### src/rtl/debounce_pkg.sv
// -----------------------------------------------------------------------------
// debounce_pkg
//   Shared definitions for the push-button conditioning path.
//   - state_t          : 2-bit debounce FSM encoding
//   - DEFAULT_DEBOUNCE_CYCLES / DEFAULT_CNT_W : 10 ms at 50 MHz
// -----------------------------------------------------------------------------
package debounce_pkg;

   // Encoding is fixed so that bit 1 equals the accepted level and bit 0
   // marks a qualification window in progress.
   typedef enum logic [1:0] {
      IDLE_LOW  = 2'd0,
      WAIT_HIGH = 2'd1,
      IDLE_HIGH = 2'd2,
      WAIT_LOW  = 2'd3
   } state_t;

   localparam int DEFAULT_DEBOUNCE_CYCLES = 500000;
   localparam int DEFAULT_CNT_W           = 19;

endpackage : debounce_pkg

### src/rtl/sync_2ff.sv
// -----------------------------------------------------------------------------
// sync_2ff
//   1-bit two-flop synchroniser for a level that is asynchronous to clk.
//   Ports:
//     clk   : destination clock
//     reset : synchronous, active-high; clears both flops
//     d     : asynchronous input level
//     q     : synchronised level, two clk edges behind d
// -----------------------------------------------------------------------------
module sync_2ff (
   input  logic clk,
   input  logic reset,
   input  logic d,
   output logic q
);

   logic s1_reg;
   logic s2_reg;

   // First flop may go metastable; the second gives it a full period to
   // resolve before anything downstream looks at it.
   always_ff @(posedge clk) begin
      if (reset) begin
         s1_reg <= 1'b0;
         s2_reg <= 1'b0;
      end else begin
         s1_reg <= d;
         s2_reg <= s1_reg;
      end
   end

   assign q = s2_reg;

endmodule : sync_2ff

### src/rtl/button_debounce.sv
// -----------------------------------------------------------------------------
// button_debounce
//   Synchronises a raw bouncing push-button level and filters it with a
//   stability counter. A new level is accepted only after the synchronised
//   input has held it for DEBOUNCE_CYCLES consecutive cycles.
//   Parameters:
//     DEBOUNCE_CYCLES : qualification length in clk cycles (>= 2)
//     CNT_W           : stability counter width, 2**CNT_W >= DEBOUNCE_CYCLES
//   Ports:
//     clk        : single clock, rising edge
//     reset      : synchronous, active-high
//     btn_in     : raw button level, asynchronous to clk
//     level      : debounced level (registered)
//     rise_pulse : one-cycle pulse on accepted 0->1 (registered)
//     fall_pulse : one-cycle pulse on accepted 1->0 (registered)
// -----------------------------------------------------------------------------
module button_debounce
   import debounce_pkg::*;
#(
   parameter int DEBOUNCE_CYCLES = DEFAULT_DEBOUNCE_CYCLES,
   parameter int CNT_W           = DEFAULT_CNT_W
) (
   input  logic clk,
   input  logic reset,
   input  logic btn_in,
   output logic level,
   output logic rise_pulse,
   output logic fall_pulse
);

   localparam logic [CNT_W-1:0] CNT_ONE  = CNT_W'(1);
   localparam logic [CNT_W-1:0] CNT_LAST = CNT_W'(DEBOUNCE_CYCLES - 1);

   logic             s2;
   state_t           state_reg;
   logic [CNT_W-1:0] cnt_reg;
   logic             level_reg;
   logic             rise_reg;
   logic             fall_reg;

   sync_2ff u_sync (
      .clk   (clk),
      .reset (reset),
      .d     (btn_in),
      .q     (s2)
   );

   // The cycle that moves IDLE_* -> WAIT_* already counts as the first stable
   // sample, so the counter is loaded with 1 there and acceptance happens when
   // it reads DEBOUNCE_CYCLES-1 with the input still stable. That gives a
   // total of DEBOUNCE_CYCLES stable samples and keeps cnt below
   // DEBOUNCE_CYCLES, so it can never wrap.
   always_ff @(posedge clk) begin
      if (reset) begin
         state_reg <= IDLE_LOW;
         cnt_reg   <= '0;
         level_reg <= 1'b0;
         rise_reg  <= 1'b0;
         fall_reg  <= 1'b0;
      end else begin
         rise_reg <= 1'b0;
         fall_reg <= 1'b0;

         case (state_reg)
            IDLE_LOW: begin
               if (s2) begin
                  state_reg <= WAIT_HIGH;
                  cnt_reg   <= CNT_ONE;
               end
            end

            WAIT_HIGH: begin
               if (!s2) begin
                  // Bounce: drop the attempt silently.
                  state_reg <= IDLE_LOW;
                  cnt_reg   <= '0;
               end else if (cnt_reg == CNT_LAST) begin
                  state_reg <= IDLE_HIGH;
                  cnt_reg   <= '0;
                  level_reg <= 1'b1;
                  rise_reg  <= 1'b1;
               end else begin
                  cnt_reg <= cnt_reg + CNT_ONE;
               end
            end

            IDLE_HIGH: begin
               if (!s2) begin
                  state_reg <= WAIT_LOW;
                  cnt_reg   <= CNT_ONE;
               end
            end

            WAIT_LOW: begin
               if (s2) begin
                  state_reg <= IDLE_HIGH;
                  cnt_reg   <= '0;
               end else if (cnt_reg == CNT_LAST) begin
                  state_reg <= IDLE_LOW;
                  cnt_reg   <= '0;
                  level_reg <= 1'b0;
                  fall_reg  <= 1'b1;
               end else begin
                  cnt_reg <= cnt_reg + CNT_ONE;
               end
            end

            default: begin
               state_reg <= IDLE_LOW;
               cnt_reg   <= '0;
            end
         endcase
      end
   end

   assign level      = level_reg;
   assign rise_pulse = rise_reg;
   assign fall_pulse = fall_reg;

endmodule : button_debounce

### config.mk
export PLATFORM = asap7
export DESIGN_NAME = button_debounce
export DESIGN_NICKNAME = d
export VERILOG_FILES = /design/src/rtl/debounce_pkg.sv /design/src/rtl/sync_2ff.sv /design/src/rtl/button_debounce.sv
export SDC_FILE = /design/constraint.sdc
export NUM_CORES = 1
export LEC_CHECK = 0
export ABC_AREA = 1
export BUFFER_PORTS_ARGS = -buffer_cell BUFx2_ASAP7_75t_R
export CORE_UTILIZATION = 60
export CORNER = BC
export CTS_BUF_LIST = BUFx16f_ASAP7_75t_R
export DETAILED_ROUTE_END_ITERATION = 7
export GPL_TIMING_DRIVEN = 0
export PLACE_DENSITY = 0.8
export SLEW_MARGIN = 10
export SYNTH_ARGS = -nofsm -noshare
export SYNTH_HDL_FRONTEND = slang
export SYNTH_SLANG_ARGS = --single-unit
### constraint.sdc
# times in ps, capacitances in fF
create_clock -name clk -period 250 [get_ports clk]
set_input_delay 50 -clock clk [delete_from_list [all_inputs] [get_ports clk]]
set_output_delay 50 -clock clk [all_outputs]
set_load 0.5 [all_outputs]
### asap7_excerpts/config.mk
# Some lines of asap7/config.mk
# A value set with ?= is a default, which the design's own settings replace.
export DONT_USE_CELLS          = *x1p*_ASAP7* *xp*_ASAP7*
export DONT_USE_CELLS          += SDF* ICG*
export MIN_ROUTING_LAYER       ?= M2
export MIN_CLK_ROUTING_LAYER   ?= M4
export MAX_ROUTING_LAYER       ?= M7
### asap7_excerpts/tech.lef
# Some lines of asap7/lef/asap7_tech_1x_201209.lef
LAYER M2
  TYPE ROUTING ;
  DIRECTION HORIZONTAL ;
  WIDTH 0.018 ;
  PITCH 0.045 0.036 ;
END M2
LAYER M3
  TYPE ROUTING ;
  DIRECTION VERTICAL ;
  PITCH 0.036 ;
  WIDTH 0.018 ;
END M3
LAYER M4
  TYPE ROUTING ;
  DIRECTION HORIZONTAL ;
  PITCH 0.048 ;
  WIDTH 0.024 ;
END M4
LAYER M5
  TYPE ROUTING ;
  DIRECTION VERTICAL ;
  PITCH 0.048 ;
  WIDTH 0.024 ;
END M5
LAYER M6
  TYPE ROUTING ;
  DIRECTION HORIZONTAL ;
  PITCH 0.064 ;
  WIDTH 0.032 ;
END M6
LAYER M7
  TYPE ROUTING ;
  DIRECTION VERTICAL ;
  PITCH 0.064 ;
  WIDTH 0.032 ;
  TYPE ROUTING ;
  DIRECTION VERTICAL ;
END M7
# Some lines of asap7/lef/asap7sc7p5t_28_R_1x_220121a.lef
SITE asap7sc7p5t
  CLASS CORE ;
  SIZE 0.054 BY 0.270 ;
END asap7sc7p5t
### asap7_excerpts/setRC.tcl
# Some lines of asap7/setRC.tcl
# kohm/um and fF/um, for estimates until the routed wires are extracted.
set_layer_rc -layer M2 -resistance 4.62311E-02 -capacitance 1.84542E-01
set_layer_rc -layer M3 -resistance 3.63251E-02 -capacitance 1.53955E-01
set_layer_rc -layer M4 -resistance 2.03083E-02 -capacitance 1.89434E-01
set_layer_rc -layer M5 -resistance 1.93005E-02 -capacitance 1.71593E-01
set_layer_rc -layer M6 -resistance 1.18619E-02 -capacitance 1.76146E-01
set_layer_rc -layer M7 -resistance 1.25311E-02 -capacitance 1.47030E-01
set_wire_rc -signal -resistance 3.23151E-02 -capacitance 1.73323E-01
set_wire_rc -clock -resistance 5.13971E-02 -capacitance 1.44549E-01
### asap7_excerpts/cells.lib
/* Excerpt of the cell library that the flow read, with its values unchanged. It holds, for a
   selection of cell families, the type with the most instances after synthesis of the first run. It
   also covers part of the worst setup path after layout of the first run. Delay tables are given
   for some arcs of that path, cut to the rows and columns near its slews and loads. Units and
   nominal conditions, the same in each file, are given once. Other cells, attributes and tables are
   omitted. */
/* asap7/lib/NLDM/asap7sc7p5t_INVBUF_RVT_FF_nldm_220122.lib.gz */
library (asap7sc7p5t_INVBUF_RVT_FF_nldm_211120) {
  delay_model : table_lookup;
  capacitive_load_unit (1,ff);
  leakage_power_unit : "1pW";
  time_unit : "1ps";
  voltage_unit : "1V";
  input_threshold_pct_fall : 50;
  input_threshold_pct_rise : 50;
  nom_temperature : 0;
  nom_voltage : 0.77;
  output_threshold_pct_fall : 50;
  output_threshold_pct_rise : 50;
  slew_lower_threshold_pct_fall : 10;
  slew_lower_threshold_pct_rise : 10;
  slew_upper_threshold_pct_fall : 90;
  slew_upper_threshold_pct_rise : 90;
  operating_conditions (PVT_0P77V_0C) {
    process : 1;
    temperature : 0;
    voltage : 0.77;
  }
  lu_table_template (delay_template_7x7_x1) {
    variable_1 : input_net_transition;
    variable_2 : total_output_net_capacitance;
  }
  cell (BUFx12f_ASAP7_75t_R) {
    area : 0.26244;
    pin (Y) {
      direction : output;
      function : "A";
      timing () {
        related_pin : "A";
        timing_sense : positive_unate;
        timing_type : combinational;
        cell_fall (delay_template_7x7_x1) {
          index_1 ("10, 20, 40");
          index_2 ("11.52, 23.04, 46.08, 92.16");
          values ( \
            "15.603, 18.5397, 23.7199, 33.5404", \
            "18.6264, 21.5805, 26.7748, 36.5894", \
            "23.0763, 26.1282, 31.413, 41.3017" \
          );
        }
      }
    }
    pin (A) {
      direction : input;
      capacitance : 2.60175;
    }
  }
  cell (INVx1_ASAP7_75t_R) {
    area : 0.04374;
    leakage_power () {
      value : 32.6162;
    }
    pin (Y) {
      direction : output;
      function : "!A";
    }
    pin (A) {
      direction : input;
      capacitance : 0.683716;
    }
  }
}
/* asap7/lib/NLDM/asap7sc7p5t_OA_RVT_FF_nldm_211120.lib.gz */
library (asap7sc7p5t_OA_RVT_FF_nldm_211120) {
  lu_table_template (delay_template_7x7_x1) {
    variable_1 : input_net_transition;
    variable_2 : total_output_net_capacitance;
  }
  cell (OAI21x1_ASAP7_75t_R) {
    area : 0.11664;
    leakage_power () {
      value : 91.5746;
    }
    pin (Y) {
      direction : output;
      function : "(!A1 * !A2) + (!B)";
      timing () {
        related_pin : "A2";
        timing_sense : negative_unate;
        timing_type : combinational;
        cell_fall (delay_template_7x7_x1) {
          index_1 ("10, 20, 40");
          index_2 ("5.76, 11.52");
          values ( \
            "17.3292, 28.7951", \
            "19.3591, 30.8321", \
            "22.8269, 34.9538" \
          );
        }
      }
    }
    pin (A1) {
      direction : input;
      capacitance : 1.23921;
    }
    pin (A2) {
      direction : input;
      capacitance : 1.07892;
    }
    pin (B) {
      direction : input;
      capacitance : 1.37889;
    }
  }
}
/* asap7/lib/NLDM/asap7sc7p5t_SIMPLE_RVT_FF_nldm_211120.lib.gz */
library (asap7sc7p5t_SIMPLE_RVT_FF_nldm_250407) {
  lu_table_template (delay_template_7x7) {
    variable_1 : input_net_transition;
    variable_2 : total_output_net_capacitance;
  }
  cell (NAND2x1_ASAP7_75t_R) {
    area : 0.08748;
    cell_leakage_power : 73.0228;
    leakage_power () {
      value : 73.0228;
    }
    pin (Y) {
      direction : output;
      function : "(!A) + (!B)";
    }
    pin (A) {
      direction : input;
      capacitance : 1.07898;
    }
    pin (B) {
      direction : input;
      capacitance : 1.08055;
    }
  }
  cell (NAND2x2_ASAP7_75t_R) {
    area : 0.1458;
    pin (Y) {
      direction : output;
      function : "(!A) + (!B)";
      timing () {
        related_pin : "B";
        timing_sense : negative_unate;
        timing_type : combinational;
        cell_rise (delay_template_7x7) {
          index_1 ("20, 40");
          index_2 ("2.88, 5.76");
          values ( \
            "12.9648, 17.418", \
            "17.103, 22.9483" \
          );
        }
      }
    }
    pin (A) {
      direction : input;
      capacitance : 2.09909;
    }
    pin (B) {
      direction : input;
      capacitance : 2.22176;
    }
  }
  cell (NOR2x1_ASAP7_75t_R) {
    area : 0.08748;
    cell_leakage_power : 45.8729;
    leakage_power () {
      value : 45.8729;
    }
    pin (Y) {
      direction : output;
      function : "(!A * !B)";
    }
    pin (A) {
      direction : input;
      capacitance : 1.08944;
    }
    pin (B) {
      direction : input;
      capacitance : 1.10419;
    }
  }
  cell (NOR2x2_ASAP7_75t_R) {
    area : 0.1458;
    pin (Y) {
      direction : output;
      function : "(!A * !B)";
      timing () {
        related_pin : "A";
        timing_sense : negative_unate;
        timing_type : combinational;
        cell_fall (delay_template_7x7) {
          index_1 ("10, 20");
          index_2 ("1.44, 2.88");
          values ( \
            "8.44666, 10.2645", \
            "10.7156, 13.02" \
          );
        }
      }
    }
    pin (A) {
      direction : input;
      capacitance : 2.10831;
    }
    pin (B) {
      direction : input;
      capacitance : 2.22658;
    }
  }
}
/* asap7/lib/NLDM/asap7sc7p5t_SEQ_RVT_FF_nldm_220123.lib */
library (asap7sc7p5t_SEQ_RVT_FF_nldm_220123) {
  cell (DFFHQNx1_ASAP7_75t_R) {
    area : 0.2916;
    leakage_power () {
      value : 150.698;
    }
    pin (QN) {
      direction : output;
      function : "IQN";
    }
    pin (CLK) {
      direction : input;
      capacitance : 0.52201;
    }
    pin (D) {
      direction : input;
      capacitance : 0.62135;
    }
    ff (IQN,IQNN) {
      clocked_on : "CLK";
      next_state : "!D";
    }
  }
}
; ---- Word level (Yosys, flattened, before mapping)
; Index checks and enable logic that the tools add are counted.
; Widths: inputs -> output; s select.
[totals]
inputBits = 3
reg_bits = 26
wordCells = 49
output_inout_bits = 3
[classes]
muxes = 19
eq_ne = 12
n_addsub = 1
bitwise = 3
reduce_logical = 7
[ops]
columns = operator, count
row1 = $mux 19, 5
row2 = $pmux 19 s4, 1
row3 = $add 19x1->19 const B, 1
row4 = $eq 19x19->1 const B, 1
row5 = $mux 2, 6
row6 = $ne 2x2->1 const B, 4
row7 = $pmux 2 s4, 1
row8 = $reduce_or 3->1, 2
row9 = $mux 1, 5
row10 = $reduce_and 5->1, 1
row11 = $eq 2x2->1 const B, 2
row12 = $ne 2x1->1 const B, 2
row13 = $reduce_and 4->1, 1
row14 = $ne 3x2->1 const B, 1
row15 = $ne 3x3->1 const B, 1
row16 = $not 1->1, 3
row17 = $eq 2x1->1 const B, 1
row18 = $logic_not 2->1, 1
row19 = $pmux 1 s2, 1
row20 = $reduce_and 2->1, 1
row21 = $reduce_bool 2->1, 1

; ---- Longest topological paths before layout
; Gate-level depths: netlist of the first run.
[logic_depth]
ltp_word = 4
ltp_mapped = 9

; ---- Modules after synthesis
; Synthesis of the first run repeated with hierarchy kept, for this count alone.
[unflattened]
cells_unflattened = 185
area_unflattened_um2 = 24.042
[by_module_without_submodules]
columns = module, n_inst, cells_per_inst, area_per_inst_um2, seq_area_each_um2
row1 = button_debounce, 1, 179, 23.066, 6.998
row2 = sync_2ff, 1, 6, 0.977, 0.583

; ---- Worst setup path before layout of the first run
; No wires, ideal clock.
[synth_path]
path_type = register to register
start = register cnt_reg[7]
end = register cnt_reg[10]
path_stages_with_launch = 9
t_arrival_ps = 170.4
setup_slack_ps = 64.3
required_ps = 234.7
setup_ps = 15.3
n_path_buf = 1
cell_sequence = DFFHQNx1 -> NAND2x2 -> NOR2x2 -> NAND3x1 -> OAI21x1 -> NAND2x2 -> NAND2x2 -> BUFx12f -> NOR2x2
[synth_between]
elab_chain_cells = 4
elab_cells_between_ends = 6
cone_classes = add/sub (1) / eq/ne (1) / mux (4)
[synth_rtl]
columns = item, line
row1 = "start, declared", button_debounce.sv:36  ; logic [CNT_W-1:0] cnt_reg;
row2 = "start signal, assigned", button_debounce.sv:83  ; cnt_reg <= cnt_reg + CNT_ONE;
row3 = "start signal, assigned", button_debounce.sv:104  ; cnt_reg <= cnt_reg + CNT_ONE;
row4 = $add 19x1->19 or $eq 19x19->1 (tied branches), -
row5 = $mux 19 *, "button_debounce.sv:77, button_debounce.sv:98"
row6 = $mux 19 (on tied branches), "button_debounce.sv:95, button_debounce.sv:73"
row7 = $pmux 19 s4 *, button_debounce.sv:64  ; case (state_reg)
; Every way passes the cells marked *; elsewhere a longest branch is shown, timed or not.
; A chain may end at the register's enable or synchronous reset.

; ---- Worst setup path after layout of the first run
[layout_path]
start = register cnt_reg[7]
end = register cnt_reg[17]
; Same word-level chain as after synthesis.

; ---- Cells and area after synthesis of the first run, for the excerpt's cell types
[synth_cells_by_type]
columns = lib_cell, count, area_um2
row1 = DFFHQNx1, 26, 7.582
row2 = NAND2x1, 24, 2.100
row3 = INVx1, 24, 1.050
row4 = NOR2x1, 22, 1.925
row5 = NOR2x2, 17, 2.479
row6 = NAND2x2, 12, 1.750
row7 = OAI21x1, 11, 1.283
row8 = BUFx12f, 1, 0.262
row9 = types not in the excerpt (21), 56, 6.444
row10 = all cells, 193, 24.873

; ---- Worst setup path after layout of the first run, arc by arc
; Extracted parasitics: loads include the wires, and delays are computed at the effective capacitance, not at the whole load.
[layout_launch]
path_type = register to register
launch_clk_at_ps = 29.3
[layout_arcs]
columns = lib_cell, arc, edges, wire_delay_in_ps, in_slew_ps, fanout, load_fF, cell_delay_ps
row1 = DFFHQNx1, CLK->QN, rise->fall, 0.0, 10.2, 5, 6.51, 53.6
row2 = NAND2x2, A->Y, fall->rise, 0.5, 43.2, 1, 2.12, 18.3
row3 = NOR2x2, A->Y, rise->fall, 0.2, 19.2, 2, 2.60, 12.3
row4 = NAND3x1, C->Y, fall->rise, 0.4, 13.5, 1, 1.45, 15.7
row5 = OAI21x1, A2->Y, rise->fall, 0.2, 19.0, 4, 6.68, 20.6
row6 = NAND2x2, B->Y, fall->rise, 0.6, 36.1, 4, 4.38, 19.1
row7 = NAND2x2, B->Y, rise->fall, 0.2, 26.5, 2, 4.87, 13.7
row8 = BUFx12f, A->Y, fall->fall, 0.3, 18.9, 10, 23.67, 19.6
row9 = NOR2x2, B->Y, fall->rise, 4.1, 20.7, 1, 0.69, 7.9
[layout_capture]
t_arrival_ps = 216.6
required_ps = 270.6
setup_slack_ps = 54.0

==> results of run 1 <==
how the worst min path moves through the flow:
stage                        from       endpoint  slack [ps]  depth (start not counted)
global route               btn_in  u_sync.s1_reg          32                          2
floorplan           u_sync.s1_reg       u_sync.q          33                          1
detailed placement  u_sync.s1_reg       u_sync.q          34                          1
finish                     btn_in  u_sync.s1_reg          32                          2
global placement    u_sync.s1_reg       u_sync.q          33                          1
CTS                        btn_in  u_sync.s1_reg          32                          2
logic make-up (layout without fill, tap and decap cells):
| family | Yosys count | after routing |
|---|---|---|
| compound gates | 26 | 26 |
| buf+inv | 31 | 39 |
| flops | 26 | 26 |
| simple gates | 103 | 103 |
| xor+xnor | 7 | 7 |
per-layer routing:
layer	up-vias	GRT usage [%]	share of wire [%]	routed length, um
M1	612	-	-	-
M2	763	15.68	43	144
M3	39	13.43	49	164
M4	7	1.981	6.3	21
M5	0	1.764	1.8	6
M6	0	0	0	0
M7	-	0	0	0
worst reg2reg max path: stages (launching register included):
cell and delay, ps:
DFFHQNx1 54, NAND2x2 19, NOR2x2 12, NAND3x1 16, OAI21x1 21, NAND2x2 20
NAND2x2 14, BUFx12f 20, NOR2x2 12
layout by cell type (no fill, tap or decap), drive strengths merged, types with 2 or more instances in the layout:
cell	synthesis	final
NOR2	39	39
NAND2	36	36
INV	29	30
DFFHQN	26	26
OAI21	11	11
BUF	2	9
AND3	8	8
AOI21	7	7
AND2	6	6
XOR2	6	6
NAND3	5	5
OA21	4	4
OR4	3	3
OR2	3	3
AO21	2	2
AND4	2	2
through the flow:
step | worst slack, ps | util [%] | hold slack [ps] | instance area [sq um]
CTS | 52.35 | 69.60 | 32.37 | 27.54
finish | 54.00 | 69.60 | 31.75 | 27.54
detailed placement | 49.48 | 66.99 | 33.99 | 26.51
global route | 46.49 | 69.60 | 31.69 | 27.54
floorplan | 64.32 | - | 32.80 | 24.87
global placement | 51.57 | 66.99 | 33.04 | 26.51
cell type report:
| type | count | share of cell area (%) |
|---|---|---|
| buffer | 2 | 1.218 |
| clock buffer | 3 | 3.494 |
| clock inverter | 1 | 0.2647 |
| inverter | 29 | 5.029 |
| multi-input combinational | 136 | 56.54 |
| sequential | 26 | 27.53 |
| tap | 46 | 4.870 |
| timing repair buffer | 4 | 1.059 |
power by group:
group / leakage (nW) / internal [mW] / switching, mW
Sequential: 4.28 / 0.160 / 0.00233
Clock: 1.03 / 0.112 / 0.0604
Combinational: 11.4 / 0.00784 / 0.0195
==> impl_metrics.json, run 1 <==
{
  "cap_violations": 0,
  "stdcell_count": 247,
  "cts_buffer_depth": 2,
  "synth_comb_area_leader": "simple AND/OR/NAND/NOR gates",
  "cts_hold_buf": 0,
  "wl_per_cell_um": 1.360,
  "synth_area_leaders": "DFFHQNx1, NOR2x2, NAND2x1",
  "syn-cell-area_sq_um": 24.87,
  "timing.critical_path.mode_cell": "NAND2x2",
  "io_pins": 6,
  "path_cells": "NAND2x2 > NOR2x2 > NAND3x1 > OAI21x1 > NAND2x2 > NAND2x2 > BUFx12f > NOR2x2",
  "power.leakage_nw": 16.70,
  "synth_flop_cell": "DFFHQNx1",
  "multi_input_area_sq_um": 15.57,
  "port_buffers": 4,
  "drt-total-wl_um": 336,
  "hold_path.class": "in -> reg",
  "synth_fa_ha_area_share_pct": 0,
  "ff2ff_setup_slack_ps": 54,
  "crit_path_end_kind": "flop",
  "tightest_slew_ps": 58.16,
  "grt_start_max_net_pins": 16,
  "cts-resized-gates": 0,
  "ys_seq_area_share_pct": 30.48,
  "grt-ovfl-total": 0,
  "diodes": 0,
  "synth_top_cell_by_area": "DFFHQNx1",
  "vias_per_cell": 5.753,
  "rr_worst_depth": 8,
  "start_kind": "flop",
  "rows": 23,
  "critPathMaxStageDelay_ps": 54,
  "critPathTopFamily": "simple AND/OR/NAND/NOR gates",
  "final_antenna_net_count": 0,
  "cts_max_level": 1,
  "cp.depth": 8,
  "cts_buffers": 3,
  "powerDensity_nw_per_um2": 13130,
  "critPathSlowestCell": "DFFHQNx1",
  "slew_violations": 0,
  "fin_nets": 205,
  "cts_setup_buffers": 0,
  "synth_warnings": 1,
  "fin_crit_ps": 196.0,
  "synth-xor-area-share_pct": 4.689,
  "outcome": "finished, final reports clean",
  "dp.cells": 243,
  "grt_pass1_wl_um": 609,
  "finClkSkew_ps": 2.494,
  "synthArstFlopShare_pct": 0,
  "clk_latency_ps": 30,
  "relSlewSlack_pct": 81.82,
  "crit_arrival_ps": 217,
  "syn-num-nets": 196,
  "worstPathRequired_ps": 271,
  "dp_hpwl_um": 277.2,
  "worstSetupStartpoint": "cnt_reg[7]",
  "synth_compound_area_share_pct": 12.02,
  "routed-via-count": 1421,
  "worstPathMaxFanout": 10,
  "cp-endpoint": "cnt_reg[17]",
  "timing.setup.tns_ps": 0,
  "hold_violations": 0,
  "place_congestion": 0.4788,
  "drc": 0,
  "fmax_ghz": 5.102,
  "die_w_um": 8.438,
  "core_area_sq_um": 39.57,
  "drtIter0Drc": 39,
  "grt_setup_unrepaired": "false",
  "setup_viol": 0,
  "path_clk_slew_ps": 11,
  "r2r-start": "cnt_reg[7]",
  "fill_cells": 218,
  "ir_worst_vdd_v": 0.006131,
  "syn_inst": 193,
  "ys_ff_latch": 26,
  "netlist_top_cells_count": "DFFHQNx1, INVx1, NAND2x1",
  "critPathKind": "reg -> reg",
  "drive_gt1_share_pct": 31.84,
  "total_power_mw": 0.3615,
  "dieArea_sq_um": 71.20,
  "r2r_end": "cnt_reg[17]",
  "ys_types": 29,
  "largest_reg_flops": 19,
  "cts.sinks": 26,
  "regArea_sq_um": 7.582,
  "netlist.area_leader.share_pct": 30.48,
  "crit_buf_inv": 1,
  "grt_pass1_vias": 1407,
  "yosysMostFrequentCell": "DFFHQNx1",
  "area_delta_synth_final_pct": 10.73,
  "avgSynthCellArea_sq_um": 0.1289,
  "start_util_pct": 62.86,
  "clockRootBuffer": "BUFx16f",
  "die_h_um": 8.438,
  "fin_crit_sh_pct": 78.40,
  "firstDrtPassIters": 2,
  "cts_tree": "done",
  "track_usage_pct": 6.760,
  "synth-simple-area-share_pct": 45.90
}
No activity file was read; power rests on OpenSTA's default activity.
==> run 2: changes to the inputs <==
==> constraint.sdc (replaced) <==
# times in ps, capacitances in fF
create_clock -name clk -period 190 [get_ports clk]
set_input_delay 38 -clock clk [delete_from_list [all_inputs] [get_ports clk]]
set_output_delay 38 -clock clk [all_outputs]
set_load 0.5 [all_outputs]
==> impl_metrics.json, run 2 (synthesis results as in run 1) <==
{
  "outcome": "finished, final reports clean",
  "firstDrtPassIters": 2,
  "multi_input_area_sq_um": 15.63,
  "cts_tree": "done",
  "start_kind": "flop",
  "core_area_sq_um": 39.57,
  "drt-total-wl_um": 377,
  "final_cell_mix": "INVx1, NAND2x1, NOR2x1, NOR2x2, DFFHQNx1",
  "ff2ff_setup_slack_ps": 5,
  "grt_start_max_net_pins": 16,
  "start_util_pct": 62.86,
  "drc": 0,
  "fin_crit_ps": 184.6,
  "drtIter0Drc": 6,
  "clockRootBuffer": "BUFx16f",
  "whs_endpoint": "u_sync.s1_reg",
  "path_clk_slew_ps": 10,
  "total_power_mw": 0.4833,
  "clk_latency_ps": 30,
  "critPathMaxStageDelay_ps": 49,
  "switchingPower_mw": 0.1101,
  "critPathKind": "reg -> reg",
  "regArea_sq_um": 7.698,
  "hold_violations": 0,
  "place_congestion": 0.4788,
  "r2r_end": "cnt_reg[15]",
  "cts.sinks": 26,
  "relSlewSlack_pct": 84.16,
  "power.leakage_nw": 19.06,
  "dp.cells": 243,
  "worstPathMaxFanout": 4,
  "critPathSlowestCell": "DFFHQNx2",
  "ir_worst_vdd_v": 0.008087,
  "grt_pass1_wl_um": 630,
  "rr_worst_depth": 9,
  "worstPathRequired_ps": 213,
  "io_pins": 6,
  "pwr-share-clk_pct": 47.0,
  "drive_gt1_share_pct": 41.01,
  "r2r-start": "cnt_reg[4]",
  "hold_path.class": "in -> reg",
  "fin_crit_sh_pct": 97.15,
  "area_delta_synth_final_pct": 17.06,
  "die_w_um": 8.438,
  "tightest_slew_ps": 50.69,
  "crit_path_end_kind": "flop",
  "power.internal_mw": 0.3731,
  "setup_viol": 0,
  "finClkSkew_ps": 2.021,
  "vias_per_cell": 5.730,
  "largest_reg_flops": 19,
  "timing.critical_path.mode_cell": "NAND2x2",
  "fmax_ghz": 5.418,
  "dieArea_sq_um": 71.20,
  "cap_violations": 0,
  "hold_path_depth": 2,
  "final_antenna_net_count": 0,
  "crit_arrival_ps": 207,
  "fill_cells": 210,
  "sw_frac_of_total_pct": 22.79,
  "stdcell_count": 263,
  "track_usage_pct": 7.055,
  "cts_max_level": 1,
  "die_h_um": 8.438,
  "port_buffers": 4,
  "rows": 23,
  "slew_violations": 0,
  "fin_nets": 221,
  "cts_buffer_depth": 2,
  "grt_pass1_vias": 1459,
  "dp_hpwl_um": 277.2,
  "powerDensity_nw_per_um2": 16600,
  "routed-via-count": 1507,
  "min_from": "btn_in",
  "p_comb_share_pct": 9.0,
  "utilization_pct": 73.58,
  "diodes": 0,
  "cts_buffers": 3,
  "path_cells": "NOR2x1 > NAND2x2 > NOR2x2 > NAND2x2 > INVx1 > NAND2x2 > OAI21x1 > NAND2x2 > NOR2x2",
  "grt-ovfl-total": 0,
  "wl_per_cell_um": 1.433,
  "p_seq_share_pct": 44.0
}
[run 2: area by class of cell]
class,count,area share (%)
sequential,26,26.44
timing repair buffer,20,5.809
tap,46,4.607
buffer,2,1.152
clock buffer,3,3.305
multi-input combinational,136,53.68
inverter,29,4.757
clock inverter,1,0.2504
[run 2: critical path, delay by kind of cell, from the launching register on]
kind | cells | cell delay [ps]
compound gates | 1 | 12
simple gates | 7 | 102
flops | 1 | 49
buf+inv | 1 | 13
[run 2: through the flow]
step           instance area [sq um]  setup WS, ps  hold slack (ps)  TNS, ps
6_report                       29.12         5.419            20.11        0
3_3_place_gp                   26.51        -8.432            33.04   -80.37
4_1_cts                        28.15        0.9542            20.37        0
2_1_floorplan                  24.87         4.320            32.80        0
3_5_place_dp                   26.51        -10.52            33.99   -103.3
5_1_grt                        29.12       -0.5250            19.89  -0.5250
[run 2: power by group through the flow]
stage	Clock, mW	Sequential [mW]	Combinational (mW)
6_report	0.227	0.213	0.0435
3_3_place_gp	0	0.219	0.0360
4_1_cts	0.228	0.213	0.0384
2_1_floorplan	0	0.219	0.0329
3_5_place_dp	0	0.219	0.0363
5_1_grt	0.233	0.213	0.0453
[run 2: timing repair]
| item | CTS | global route |
|---|---|---|
| hold buffers | 0 | 0 |
| setup buffers | 6 | 10 |
| endpoints found under the hold margin | 0 | 0 |
| resized for setup | 6 | 3 |
| endpoints found under the setup margin | 11 | 12 |
| pin swaps | 1 | 4 |
[run 2: worst max-delay path by stage]
stage / slack [ps] / endpoint / depth (start not counted) / start
after floorplan: 4 / cnt_reg[10] / 8 / cnt_reg[7]
after global placement: -8 / cnt_reg[9] / 9 / cnt_reg[15]
after detailed placement: -11 / cnt_reg[9] / 9 / cnt_reg[15]
after CTS: 1 / cnt_reg[15] / 9 / cnt_reg[4]
after global routing: -0.5 / cnt_reg[15] / 9 / cnt_reg[4]
final: 5 / cnt_reg[15] / 9 / cnt_reg[4]
[run 2: routing by layer]
metal	share of wire, %	routed length, um	GRT usage (%)	up-vias
M1	-	-	-	643
M2	38	142	15.80	802
M3	54	202	14.82	55
M4	7.2	27	1.681	7
M5	1.3	5	1.827	0
M6	0	0	0	0
M7	0	0	0	-
==> run 3: changes to the inputs <==
--- a/config.mk
+++ b/config.mk
@@ -12,7 +12,7 @@
 export CTS_BUF_LIST = BUFx16f_ASAP7_75t_R
 export DETAILED_ROUTE_END_ITERATION = 7
 export GPL_TIMING_DRIVEN = 0
-export PLACE_DENSITY = 0.8
+export PLACE_DENSITY_LB_ADDON = 0.3
 export SLEW_MARGIN = 10
 export SYNTH_ARGS = -nofsm -noshare
 export SYNTH_HDL_FRONTEND = slang
==> impl_metrics.json, run 3 (synthesis results as in run 1) <==
{
  "core_area_sq_um": 39.57,
  "clk_latency_ps": 30,
  "p_seq_share_pct": 44.4,
  "fin_area_sq_um": 28.46,
  "path_clk_slew_ps": 11,
  "setup_viol": 0,
  "finClkSkew_ps": 2.287,
  "worstPathMaxFanout": 10,
  "diodes": 0,
  "drtIter0Drc": 8,
  "hold_violations": 0,
  "final_antenna_net_count": 0,
  "critPathKind": "reg -> reg",
  "final_cell_mix": "INVx1, NAND2x1, NOR2x1, NOR2x2, DFFHQNx1",
  "outcome": "finished, final reports clean",
  "power.leakage_nw": 18.01,
  "cts.sinks": 26,
  "grt_pass1_vias": 1442,
  "wl_per_cell_um": 1.420,
  "cts_tree": "done",
  "rows": 23,
  "hold_path_depth": 2,
  "track_usage_pct": 6.933,
  "powerDensity_nw_per_um2": 16840,
  "grt_start_max_net_pins": 16,
  "drive_gt1_share_pct": 38.76,
  "die_h_um": 8.438,
  "total_power_mw": 0.4793,
  "r2r_end": "cnt_reg[11]",
  "r2r-start": "cnt_reg[6]",
  "area_delta_synth_final_pct": 14.42,
  "clockRootBuffer": "BUFx16f",
  "grt_pass1_wl_um": 615,
  "dieArea_sq_um": 71.20,
  "cts_max_level": 1,
  "start_kind": "flop",
  "worstPathRequired_ps": 210,
  "fin_nets": 213,
  "p_comb_share_pct": 8.6,
  "die_w_um": 8.438,
  "tightest_slew_ps": 47.19,
  "ff2ff_setup_slack_ps": 4,
  "fin_crit_ps": 185.7,
  "cts_buffers": 3,
  "slew_violations": 0,
  "place_congestion": 0.4796,
  "drt-total-wl_um": 362,
  "fin_crit_sh_pct": 97.75,
  "dr_wl_m4_um": 23,
  "power.internal_mw": 0.3713,
  "cap_violations": 0,
  "grt_setup_unrepaired": "false",
  "largest_reg_flops": 19,
  "crit_path_end_kind": "flop",
  "io_pins": 6,
  "port_buffers": 4,
  "sw_frac_of_total_pct": 22.53,
  "drc": 0,
  "timing.setup.tns_ps": 0,
  "fmax_ghz": 5.384,
  "relSlewSlack_pct": 85.25,
  "pwr-share-clk_pct": 47.0,
  "whs_endpoint": "u_sync.s1_reg",
  "switchingPower_mw": 0.1080,
  "rr_worst_depth": 8,
  "grt-ovfl-total": 0,
  "vias_per_cell": 5.945,
  "ir_worst_vdd_v": 0.007289,
  "firstDrtPassIters": 2,
  "dp_hpwl_um": 281,
  "m2_length_um": 138,
  "placed_area_sq_um": 26.51,
  "cts_buffer_depth": 2,
  "hold_path.class": "in -> reg",
  "wl_m3_um": 191,
  "start_util_pct": 62.86,
  "routed-via-count": 1516,
  "min_from": "btn_in",
  "crit_arrival_ps": 206
}
==> run 3: repair_timing <==
action,in CTS,in global routing
hold buffers,0,0
setup buffers,5,3
pin swaps,1,1
setup endpoints to repair,11,11
gates resized for setup,7,2
==> run 3: worst max path at each step <==
stage	slack (ps)	cells past startpoint	endpoint	startpoint
detailed placement	-11	8	cnt_reg[1]	cnt_reg[7]
finish	4	8	cnt_reg[11]	cnt_reg[6]
global route	0.3	9	cnt_reg[15]	cnt_reg[2]
global placement	-10	9	cnt_reg[1]	cnt_reg[15]
CTS	4	7	cnt_reg[15]	state_reg[1]
floorplan	4	8	cnt_reg[10]	cnt_reg[7]
==> run 3: critical path, stage by stage (launching register included) <==
cell,delay (ps)
DFFHQNx1,47
NAND2x1,21
NOR2x2,14
NAND3x1,14
OAI21x1,14
NAND2x2,16
NAND2x2,14
BUFx12f,18
NOR2x2,9
==> run 3: metal layers <==
| layer | share of wire (%) | vias to the layer above | track usage (%) |
|---|---|---|---|
| M1 | - | 626 | - |
| M2 | 38 | 809 | 15.47 |
| M3 | 53 | 71 | 14.73 |
| M4 | 6.4 | 10 | 1.321 |
| M5 | 2.5 | 0 | 2.016 |
| M6 | 0 | 0 | 0 |
| M7 | 0 | - | 0 |
==> run 3: final cells by class <==
class / instances / area [sq um]
Buffer: 2 / 0.3353
Clock buffer: 3 / 0.9623
Clock inverter: 1 / 0.07290
Fill cell: 187 / 11.11
Inverter: 29 / 1.385
Multi-Input combinational cell: 136 / 15.69
Sequential cell: 26 / 7.684
Tap cell: 46 / 1.341
Timing Repair Buffer: 12 / 0.9914
==> run 3: power by group through the flow <==
| stage | clock network, mW | logic, mW | registers, mW |
|---|---|---|---|
| finish | 0.225 | 0.0413 | 0.213 |
| global route | 0.233 | 0.0428 | 0.212 |
| CTS | 0.227 | 0.0377 | 0.213 |
| detailed placement | 0 | 0.0364 | 0.219 |
| global placement | 0 | 0.0360 | 0.219 |
| floorplan | 0 | 0.0329 | 0.219 |
==> run 3: per-stage QoR <==
step                      util, %  cells  hold slack [ps]  setup WS [ps]
after floorplan                 -    193            32.80          4.320
after global placement      66.99    243            32.97         -10.18
after detailed placement    66.99    243            33.29         -10.92
after CTS                   70.97    252            20.32          3.781
after global routing        71.92    255            18.95         0.2686
final                       71.92    255            19.88          4.267
